===== src/rtl/serial_sub.sv =====
// Bit-serial subtractor: computes a - b - c one bit per cycle, LSB first,
// and publishes diff/borrow/ovf together when the last bit is processed.
module serial_sub #(
  parameter int WIDTH  = 8,
  parameter bit SIGNED = 1'b0
) (
  input  logic             clk,
  input  logic             rst_n,
  input  logic             start,
  input  logic [WIDTH-1:0] a,
  input  logic [WIDTH-1:0] b,
  input  logic             c,
  output logic             busy,
  output logic             done,
  output logic [WIDTH-1:0] diff,
  output logic             borrow,
  output logic             ovf
);

  localparam int CW = $clog2(WIDTH + 1);

  typedef enum logic [1:0] {IDLE, RUN, DONE} state_t;

  state_t           state_q, state_d;
  logic [CW-1:0]    cnt_q, cnt_d;
  logic [WIDTH-1:0] a_q, a_d;
  logic [WIDTH-1:0] b_q, b_d;
  logic [WIDTH-1:0] acc_q, acc_d;
  logic             br_q, br_d;
  logic             a_msb_q, a_msb_d;
  logic             b_msb_q, b_msb_d;
  logic [WIDTH-1:0] diff_q, diff_d;
  logic             borrow_q, borrow_d;
  logic             ovf_q, ovf_d;

  logic ai, bi, d_bit, br_bit, last_bit;

  // Full-subtractor cell fed by the low bits of the shifting operands.
  assign ai       = a_q[0];
  assign bi       = b_q[0];
  assign d_bit    = ai ^ bi ^ br_q;
  assign br_bit   = (~ai & bi) | (~ai & br_q) | (bi & br_q);
  assign last_bit = (cnt_q == CW'(WIDTH - 1));

  always_comb begin
    state_d  = state_q;
    cnt_d    = cnt_q;
    a_d      = a_q;
    b_d      = b_q;
    acc_d    = acc_q;
    br_d     = br_q;
    a_msb_d  = a_msb_q;
    b_msb_d  = b_msb_q;
    diff_d   = diff_q;
    borrow_d = borrow_q;
    ovf_d    = ovf_q;
    case (state_q)
      IDLE, DONE: begin
        if (start) begin
          a_d     = a;
          b_d     = b;
          br_d    = c;
          cnt_d   = '0;
          acc_d   = '0;
          a_msb_d = a[WIDTH-1];
          b_msb_d = b[WIDTH-1];
          state_d = RUN;
        end
      end
      RUN: begin
        a_d          = a_q >> 1;
        b_d          = b_q >> 1;
        br_d         = br_bit;
        acc_d[cnt_q] = d_bit;
        cnt_d        = cnt_q + CW'(1);
        // Result registers change only on the final bit so partial sums stay hidden.
        if (last_bit) begin
          diff_d   = acc_d;
          borrow_d = br_bit;
          ovf_d    = SIGNED ? ((a_msb_q ^ b_msb_q) & (d_bit ^ a_msb_q)) : 1'b0;
          state_d  = DONE;
        end
      end
      default: state_d = IDLE;
    endcase
  end

  always_ff @(posedge clk or negedge rst_n) begin
    if (!rst_n) begin
      state_q  <= IDLE;
      cnt_q    <= '0;
      a_q      <= '0;
      b_q      <= '0;
      acc_q    <= '0;
      br_q     <= 1'b0;
      a_msb_q  <= 1'b0;
      b_msb_q  <= 1'b0;
      diff_q   <= '0;
      borrow_q <= 1'b0;
      ovf_q    <= 1'b0;
    end else begin
      state_q  <= state_d;
      cnt_q    <= cnt_d;
      a_q      <= a_d;
      b_q      <= b_d;
      acc_q    <= acc_d;
      br_q     <= br_d;
      a_msb_q  <= a_msb_d;
      b_msb_q  <= b_msb_d;
      diff_q   <= diff_d;
      borrow_q <= borrow_d;
      ovf_q    <= ovf_d;
    end
  end

  assign busy   = (state_q == RUN);
  assign done   = (state_q == DONE);
  assign diff   = diff_q;
  assign borrow = borrow_q;
  assign ovf    = ovf_q;

endmodule


===== config.mk =====
export PLATFORM = asap7
export DESIGN_NAME = serial_sub
export DESIGN_NICKNAME = d
export VERILOG_FILES = /design/src/rtl/serial_sub.sv
export SDC_FILE = /design/constraint.sdc
export NUM_CORES = 1
export LEC_CHECK = 0
export BUFFER_PORTS_ARGS = -buffer_cell BUFx4_ASAP7_75t_R
export CAP_MARGIN = 5
export CORE_MARGIN = 1.5
export CORE_UTILIZATION = 40
export CORNER = WC
export CTS_CLUSTER_DIAMETER = 50
export CTS_CLUSTER_SIZE = 8
export DETAILED_ROUTE_END_ITERATION = 16
export HOLD_SLACK_MARGIN = 5.0
export PLACE_DENSITY_LB_ADDON = 0.1
export SLEW_MARGIN = 20
export SYNTH_ARGS = -nofsm -noshare
export SYNTH_HDL_FRONTEND = slang
export SYNTH_SLANG_ARGS = --single-unit

===== constraint.sdc =====
# times in ps, capacitances in fF
create_clock -name clk -period 713 [get_ports clk]
set_input_delay 142.6 -clock clk [delete_from_list [all_inputs] [get_ports clk]]
set_output_delay 142.6 -clock clk [all_outputs]
set_load 5 [all_outputs]

==> results of run 1 <==
## sequential cells by signal, indices dropped and copies added, names as in the netlist
signal	count
a_q	8
b_q	8
diff	8
acc_q	7
cnt_q	4
state_q	2
borrow	1
br_q	1
## layout by cell type, fill, tap and decap left out, types with 5 or more instances in the layout
cell         count
TIEHIx1         39
OA21x2           7
AO32x1          14
BUFx2            6
INVx1           34
BUFx4           30
NAND2x1         14
AOI21x1          5
NOR2x1           6
AND2x2           5
OA211x2          7
DFFASRHQNx1     39
AO21x1          28
OR3x1            5
## area by class of cell
| type | count | area [um2] |
|---|---|---|
| fillers | 389 | 36.3 |
| flip-flops and latches | 39 | 14.8 |
| multi-input cells | 110 | 11.3 |
| repair buffers | 30 | 3.06 |
| well taps | 62 | 1.81 |
| tie cells | 40 | 1.75 |
| inverters | 36 | 1.62 |
| clock buffers | 8 | 0.787 |
## cell usage after synthesis (2+ instances only)
library cell / count
DFFASRHQNx1: 39
INVx1: 34
AO21x1: 28
AO32x1: 14
NAND2x1: 14
BUFx2: 10
OA211x2: 7
OA21x2: 7
NOR2x1: 6
AND2x2: 5
AOI21x1: 5
OR3x1: 5
AND3x1: 3
AND4x2: 3
AND5x1: 3
BUFx6f: 3
BUFx3: 2
BUFx4f: 2
## worst max-delay path, stage by stage (launching register included)
cell,delay [ps]
DFFASRHQNx1,142
INVx3,50
NAND2x2,34
INVx2,76
BUFx4,77
## report_power, final
group / internal (mW) / leakage (nW) / switching (mW)
sequential: 0.0811 / 87.2 / 0.0182
combinational: 0.0626 / 213 / 0.0697
clock: 0.0140 / 12.3 / 0.0163
total: 0.158 / 312 / 0.104
## stage by stage
stage	setup slack, ps	std cells	instance area [um2]	utilization, %
after global routing	81.4	325	35.1	49.2
after CTS	103	325	35.1	49.2
after global placement	210	317	34.3	48.1
final	106	325	35.1	49.2
after floorplan	302	242	31.0	-
after detailed placement	203	317	34.3	48.1
## path summary, 6_finish.rpt
kind	startpoint	to	slack [ps]	cells past startpoint
worst max register to register	b_q[0]$_DFFE_PN0P_	acc_q[3]$_DFFE_PN0P_	263	4
worst min-delay path	b_q[2]$_DFFE_PN0P_	b_q[1]$_DFFE_PN0P_	80	1
worst min register to register	b_q[2]$_DFFE_PN0P_	b_q[1]$_DFFE_PN0P_	80	1
min in group asynchronous	rst_n	diff[6]$_DFFE_PN0P_	82	1
worst max-delay path	state_q[0]$_DFFE_PN0P_	busy	106	4
max in group asynchronous	rst_n	b_q[4]$_DFFE_PN0P_	588	1
## metal layers
layer | GRT usage, % | vias up
M6 | 0 | 0
M1 | - | 761
M7 | 0 | -
M5 | 1.83 | 0
M3 | 9.14 | 92
M2 | 10.5 | 1053
M4 | 2.36 | 22
## cell families (layout without fill, tap and decap cells)
logic type | count (synthesis) | in the layout | share of synthesized area (%)
buffers and inverters | 53 | 74 | 10.9
and+or+nand+nor | 46 | 46 | 15.8
adders and majority gates | 1 | 1 | 0.695
DFF | 39 | 39 | 50.3
other | 2 | 40 | 0.298
AOI/OAI and AO/OA | 63 | 63 | 22.0
==> impl_metrics.json, run 1 <==
{
  "outcome": "finished, final reports clean",
  "syn_inst": 204,
  "syn2layout_area_growth_pct": 19.6,
  "peakVddDrop_uv": 1370,
  "cts_made_buffers": 5,
  "cp_data_arrival_time_ps": 464,
  "numPortBuffers": 30,
  "fmax_mhz": 1650,
  "hold_viol_final": 0,
  "grt_max_degree": 40,
  "start_util_pct": 41.1,
  "vias": 1928,
  "drv_slew": 0,
  "synth_flop_cell": "DFFASRHQNx1",
  "clock-root-buffer": "BUFx2",
  "place.detailed.hpwl_um": 372,
  "antenna_left": 0,
  "cts_setup_buffers": 0,
  "fin_crit_sh_pct": 85.1,
  "critical_path_class": "flip-flop to output port",
  "rsz0062_at_grt": "no",
  "yosysWarnings": 1,
  "yosysSeqAreaShare_pct": 50.3,
  "hold-worst-slack_ps": 80.4,
  "synth_area_leaders": "DFFASRHQNx1, AO21x1, AO32x1",
  "yosysTopAreaCell": "DFFASRHQNx1",
  "grt_pass1_wl_um": 862,
  "io_pins": 32,
  "diodes": 0,
  "nNetsFinal": 283,
  "drtIter0Drc": 70,
  "post-route-drc-count": 0,
  "die_h_um": 11.6,
  "finalWirelength_um": 523,
  "cp_max_fo": 23,
  "min_period_ps": 607,
  "slew-limit-headroom_pct": 25.5,
  "crit_required_ps": 570,
  "critPathCaptureType": "output port",
  "max-clock-path-buffers": 2,
  "worst_slew_pin_slew_ps": 239,
  "place.gp.congestion": 0.520,
  "synth_top_area_share_pct": 50.3,
  "leakagePower_nw": 312,
  "die_x_um": 11.6,
  "power.density_nw_per_um2": 7470,
  "grtUsageTotal_pct": 4.85,
  "finalSetupViolCount": 0,
  "drtPass1Iterations": 3,
  "cp-start-kind": "flip-flop",
  "finalPower_mw": 0.262,
  "ctsResizeCount": 0,
  "drt-wirelength-per-cell_um": 1.61,
  "rows": 31,
  "drv_cap": 0,
  "core_area_um2": 71.4,
  "finalClockSkew_ps": 9.52,
  "ys_types": 32,
  "clk_latency_ps": 80,
  "cts_max_level": 2,
  "top_layer": "M5",
  "dr_wl_m4_um": 51,
  "die_area_um2": 134,
  "wl_m3_um": 244,
  "synth_area_um2": 29.4,
  "hold_class": "flip-flop to flip-flop",
  "synth_seq_cells": 39,
  "synthArstFlopShare_pct": 100,
  "fin_tns_setup_ps": 0,
  "clock_sink_count": 39,
  "clk_pin_slew_ps": 57,
  "drive_above_1_share_pct": 25.9,
  "wl_m2_um": 204,
  "postCtsHoldBufs": 0,
  "grt_pass1_vias": 1813,
  "grt-ovfl-total": 0,
  "cts_tree": "done",
  "syn_area_per_cell_um2": 0.144,
  "drt-vias-per-instance": 5.93
}
No activity file was read; power rests on OpenSTA's default activity.
==> run 2, diff against run 1 <==
--- a/config.mk
+++ b/config.mk
@@ -7,6 +7,8 @@
 export LEC_CHECK = 0
 export BUFFER_PORTS_ARGS = -buffer_cell BUFx4_ASAP7_75t_R
 export CAP_MARGIN = 5
+export CELL_PAD_IN_SITES_DETAIL_PLACEMENT = 1
+export CELL_PAD_IN_SITES_GLOBAL_PLACEMENT = 1
 export CORE_MARGIN = 1.5
 export CORE_UTILIZATION = 40
 export CORNER = WC
==> run 2 against run 1 <==
Cell count did not move; utilization is 0.29 points lower; clock-buffer cell count fell by 2; hold slack got worse by 0.071 ps; combinational power grew 4%; setup slack better by 2.1 ps; largest cell class unchanged; register-to-register slack improved by 12 ps.
==> impl_metrics.json, run 2 (same netlist as run 1, synthesis figures left out) <==
{
  "clock-root-buffer": "BUFx2",
  "drive_above_1_share_pct": 25.9,
  "worst_slew_pin_slew_ps": 153,
  "path_buf_inv": 3,
  "clock_sink_count": 39,
  "drv_cap": 0,
  "cp_max_fo": 23,
  "drt-vias-per-instance": 6.33,
  "diodes": 0,
  "hold_viol_final": 0,
  "cts_tree": "done",
  "finalClockSkew_ps": 7.70,
  "internal-power_mw": 0.154,
  "max-clock-path-buffers": 2,
  "clk_pin_slew_ps": 51,
  "clk_latency_ps": 78,
  "cp_top_family": "buffers and inverters",
  "cts_max_level": 2,
  "cp_slowest_cell": "DFFASRHQNx1",
  "cts_setup_buffers": 0,
  "drv_slew": 0,
  "die_h_um": 11.6,
  "antenna_left": 0,
  "critical_path_class": "flip-flop to output port",
  "drtPass1Iterations": 4,
  "grt_max_degree": 40,
  "io_pins": 32,
  "crit_required_ps": 570,
  "finalWirelength_um": 572,
  "cp_data_arrival_time_ps": 462,
  "p_comb_share_pct": 53.2,
  "final_util_pct": 48.9,
  "place.gp.congestion": 0.528,
  "fin_crit_sh_pct": 84.8,
  "nNetsFinal": 285,
  "cts_made_buffers": 5,
  "numPortBuffers": 30,
  "grtUsageTotal_pct": 5.22,
  "cp-start-kind": "flip-flop",
  "power.density_nw_per_um2": 7440,
  "rsz0062_at_grt": "no",
  "min_period_ps": 605,
  "grt-ovfl-total": 0,
  "finalSetupViolCount": 0,
  "fin_tns_setup_ps": 0,
  "ctsResizeCount": 0,
  "rows": 31,
  "outcome": "finished, final reports clean",
  "die_x_um": 11.6,
  "die_area_um2": 134,
  "start_util_pct": 41.1,
  "peakVddDrop_uv": 1430,
  "core_area_um2": 71.4,
  "drtIter0Drc": 64,
  "postCtsHoldBufs": 0,
  "seq_power_share_pct": 38.5,
  "slew-limit-headroom_pct": 52.1,
  "final_cell_mix": "DFFASRHQNx1, TIEHIx1, INVx1",
  "switching_share_pct": 40.7,
  "pwr-share-clk_pct": 8.4,
  "fmax_mhz": 1650,
  "grt_pass1_vias": 1966,
  "finalPower_mw": 0.260,
  "max_stage_delay_ps": 141,
  "cp_cell_sequence": "INVx3, NAND2x2, INVx2, BUFx4",
  "hold_class": "input port to asynchronous set/reset pin",
  "leakagePower_nw": 308,
  "vias": 2057,
  "syn2layout_area_growth_pct": 18.9,
  "place.detailed.hpwl_um": 406,
  "hold-worst-slack_ps": 80.3,
  "critPathCaptureType": "output port",
  "post-route-drc-count": 0,
  "p_switching_mw": 0.106,
  "drt-wirelength-per-cell_um": 1.76,
  "grt_pass1_wl_um": 925
}
run 2: final timing paths:
check / start / end / slack, ps / depth (start not counted)
max in group asynchronous: rst_n / borrow$_DFFE_PN0P_ / 584 / 1
hold reg to reg: diff[5]$_DFFE_PN0P_ / diff[5]$_DFFE_PN0P_ / 81 / 1
setup / recovery: state_q[0]$_DFFE_PN0P_ / busy / 108 / 4
hold / removal: rst_n / diff[6]$_DFFE_PN0P_ / 80 / 1
setup reg to reg: state_q[0]$_DFFE_PN0P_ / acc_q[5]$_DFFE_PN0P_ / 276 / 5
min in group clk: diff[5]$_DFFE_PN0P_ / diff[5]$_DFFE_PN0P_ / 81 / 1
run 2: worst reg2reg max path: cells and delay by family (launching register included):
kind                   cells  stage delay, ps
and+or+nand+nor            2             115
DFF                        1             141
buffers and inverters      2             130
AOI/OAI and AO/OA          1              27
run 2: layer usage:
layer / part of all wire (%) / up-vias / wire length [um] / track usage, %
M1: - / 763 / - / -
M2: 38 / 1151 / 219 / 11.1
M3: 49 / 122 / 279 / 10.3
M4: 9.4 / 21 / 54 / 2.42
M5: 3.3 / 0 / 19 / 1.77
M6: 0 / 0 / 0 / 0
M7: 0 / - / 0 / 0
run 2: final cells by class:
| cell class | instances | area (um2) |
|---|---|---|
| multi-input cells | 110 | 11.3 |
| clock buffers | 6 | 0.437 |
| inverters | 36 | 1.62 |
| flip-flops and latches | 39 | 14.8 |
| well taps | 62 | 1.81 |
| repair buffers | 32 | 3.21 |
| tie cells | 40 | 1.75 |
| fillers | 486 | 36.5 |
run 2: power by group through the flow:
stage,logic (mW),registers (mW),clock network [mW]
floorplan,0.126,0.0933,0
global placement,0.134,0.101,0
detailed placement,0.134,0.101,0
CTS,0.135,0.0998,0.0222
global route,0.145,0.102,0.0234
finish,0.138,0.0999,0.0217
run 2: metrics by stage:
stage,worst slack [ps],area [um2],instances
2_1_floorplan,302,31.0,242
3_3_place_gp,208,34.3,317
3_5_place_dp,202,34.3,317
4_1_cts,105,34.8,323
5_1_grt,79.8,34.9,325
6_report,108,34.9,325
==> run 3, diff against run 2 <==
--- a/config.mk
+++ b/config.mk
@@ -5,6 +5,7 @@
 export SDC_FILE = /design/constraint.sdc
 export NUM_CORES = 1
 export LEC_CHECK = 0
+export ABC_AREA = 1
 export BUFFER_PORTS_ARGS = -buffer_cell BUFx4_ASAP7_75t_R
 export CAP_MARGIN = 5
 export CELL_PAD_IN_SITES_DETAIL_PLACEMENT = 1
==> constraint.sdc (replaced) <==
# times in ps, capacitances in fF
create_clock -name clk -period 540 [get_ports clk]
set_input_delay 108 -clock clk [delete_from_list [all_inputs] [get_ports clk]]
set_output_delay 108 -clock clk [all_outputs]
set_load 5 [all_outputs]
==> run 3 against run 2 <==
Synthesized cell count increased by 0.98%; clock-buffer cell count unchanged; critical endpoint unchanged; largest power group unchanged; non-clock buffer count grew 1; critical path type unchanged; sequential power increased by 39%.
==> impl_metrics.json, run 3 <==
{
  "clock-root-buffer": "BUFx2",
  "cts_tree": "done",
  "finalPower_mw": 0.407,
  "ys_types": 27,
  "reg2reg_from": "state_q[0]$_DFFE_PN0P_",
  "place.detailed.hpwl_um": 469,
  "rsz0062_at_grt": "no",
  "cp-start-kind": "flip-flop",
  "finalClockSkew_ps": 7.65,
  "rows": 32,
  "slew-limit-headroom_pct": 53.7,
  "yosysSeqAreaShare_pct": 46.8,
  "post-route-drc-count": 0,
  "die_x_um": 11.9,
  "synth_seq_cells": 39,
  "die_area_um2": 141,
  "drt-vias-per-instance": 6.28,
  "cts_made_buffers": 5,
  "vias": 2116,
  "hold_class": "input port to asynchronous set/reset pin",
  "grt_max_degree": 40,
  "drive_above_1_share_pct": 23.8,
  "grt_pass1_vias": 2030,
  "leakagePower_nw": 316,
  "cts_max_level": 2,
  "final_cell_mix": "DFFASRHQNx1, TIEHIx1, OAI21x1",
  "dpl_cell_area_um2": 37.3,
  "grt_pass1_wl_um": 1040,
  "worst-r2r-setup-slack_ps": 77,
  "placedCellCount": 330,
  "synth_area_um2": 31.6,
  "syn_area_per_cell_um2": 0.153,
  "drv_slew": 0,
  "critPathCaptureType": "output port",
  "synth_most_common_cell": "DFFASRHQNx1",
  "r2r_end": "borrow$_DFFE_PN0P_",
  "clk_latency_ps": 79,
  "drtIter0Drc": 107,
  "drv_cap": 0,
  "final_cells": 337,
  "synth_top_area_share_pct": 46.8,
  "cp_data_arrival_time_ps": 392,
  "worst_slew_pin_slew_ps": 148,
  "max-clock-path-buffers": 2,
  "power.density_nw_per_um2": 10800,
  "cp_max_fo": 15,
  "clock_sink_count": 39,
  "ctsResizeCount": 0,
  "gr-usage-m3_pct": 11.1,
  "grt_use_m4_pct": 2.10,
  "fill_cells": 503,
  "clk_pin_slew_ps": 56,
  "fin_crit_sh_pct": 92.6,
  "numPortBuffers": 30,
  "start_util_pct": 41.3,
  "drt-wirelength-per-cell_um": 1.88,
  "nNetsFinal": 294,
  "grt-ovfl-total": 0,
  "cp_cell_sequence": "NOR2x2, BUFx4",
  "diodes": 0,
  "outcome": "finished, final reports clean",
  "place.gp.congestion": 0.524,
  "cp_slowest_cell": "DFFASRHQNx1",
  "postCtsHoldBufs": 0,
  "syn2layout_area_growth_pct": 19.7,
  "max_stage_delay_ps": 147,
  "antenna_left": 0,
  "finalWirelength_um": 632,
  "crit_required_ps": 432,
  "min_period_ps": 500,
  "final_util_pct": 49.4,
  "syn_inst": 206,
  "yosysWarnings": 1,
  "grtUsageTotal_pct": 5.83,
  "rr_worst_depth": 4,
  "yosysTopAreaCell": "DFFASRHQNx1",
  "fmax_mhz": 2000,
  "peakVddDrop_uv": 2150,
  "startpoint": "state_q[0]$_DFFE_PN0P_",
  "synth.top_cells.by_count": "DFFASRHQNx1, OAI21x1, INVx1",
  "synthArstFlopShare_pct": 100,
  "die_h_um": 11.9,
  "io_pins": 32,
  "fin_area_um2": 37.8,
  "top_usage_layer": "M2",
  "synth_area_leaders": "DFFASRHQNx1, OAI21x1, AOI22x1",
  "multiInputGateArea_um2": 14.1,
  "seq_area_um2": 14.8,
  "drtPass1Iterations": 3,
  "synth_flop_cell": "DFFASRHQNx1",
  "cts_setup_buffers": 0,
  "core_area_um2": 76.5,
  "critical_path_class": "flip-flop to output port",
  "hold_viol_final": 0,
  "finalSetupViolCount": 0,
  "fin_tns_setup_ps": 0,
  "use_m2_pct": 13.7
}
run 3: cell type report:
class / count / area share [%]
Timing Repair Buffer: 33 / 8.71
Tie cell: 40 / 4.62
Multi-Input combinational cell: 123 / 37.3
Inverter: 31 / 3.97
Clock buffer: 6 / 1.16
Sequential cell: 39 / 39.1
Tap cell: 64 / 4.93
Clock inverter: 1 / 0.193
run 3: worst max path at each step:
stage | cells after the start | to | slack (ps)
after floorplan | 7 | diff[5]$_DFFE_PN0P_ | 163
after global routing | 2 | busy | 27
after CTS | 2 | busy | 41
after detailed placement | 4 | cnt_q[3]$_DFFE_PN0P_ | 91
after global placement | 4 | cnt_q[3]$_DFFE_PN0P_ | 98
final | 2 | busy | 40
run 3: worst max-delay path: cells and delay by family, from the launching register on:
kind | cells | cell delay (ps)
flip-flops | 1 | 147
AND/OR/NAND/NOR | 1 | 87
buffers and inverters | 1 | 77
run 3: metrics by stage:
stage / hold WS (ps) / worst slack, ps
floorplan: 78.3 / 163
global placement: 82.0 / 97.5
detailed placement: 82.4 / 91.5
CTS: 44.3 / 40.7
global route: 42.4 / 26.9
finish: 43.4 / 40.1
run 3: kinds of logic after synthesis:
| group | after synthesis | synth area share (%) |
|---|---|---|
| fa+ha+maj | 1 | 0.646 |
| compound gates | 75 | 28.9 |
| simple gates | 47 | 15.1 |
| other cells | 2 | 0.277 |
| buf+inv | 42 | 8.26 |
| flops | 39 | 46.8 |
run 3: metal layers:
layer	vias to the layer above	share of wire, %	routed length, um
M7	-	0	0
M6	0	0	0
M5	0	4.6	29
M4	26	5.9	37
M3	78	47	300
M2	1237	42	265
M1	775	-	-
run 3: power breakdown:
group,switching [mW],total (mW),internal [mW],leakage [nW]
sequential,0.0281,0.139,0.111,89.7
combinational,0.149,0.236,0.0875,219
clock,0.0216,0.0311,0.00948,6.72
total,0.198,0.407,0.208,316
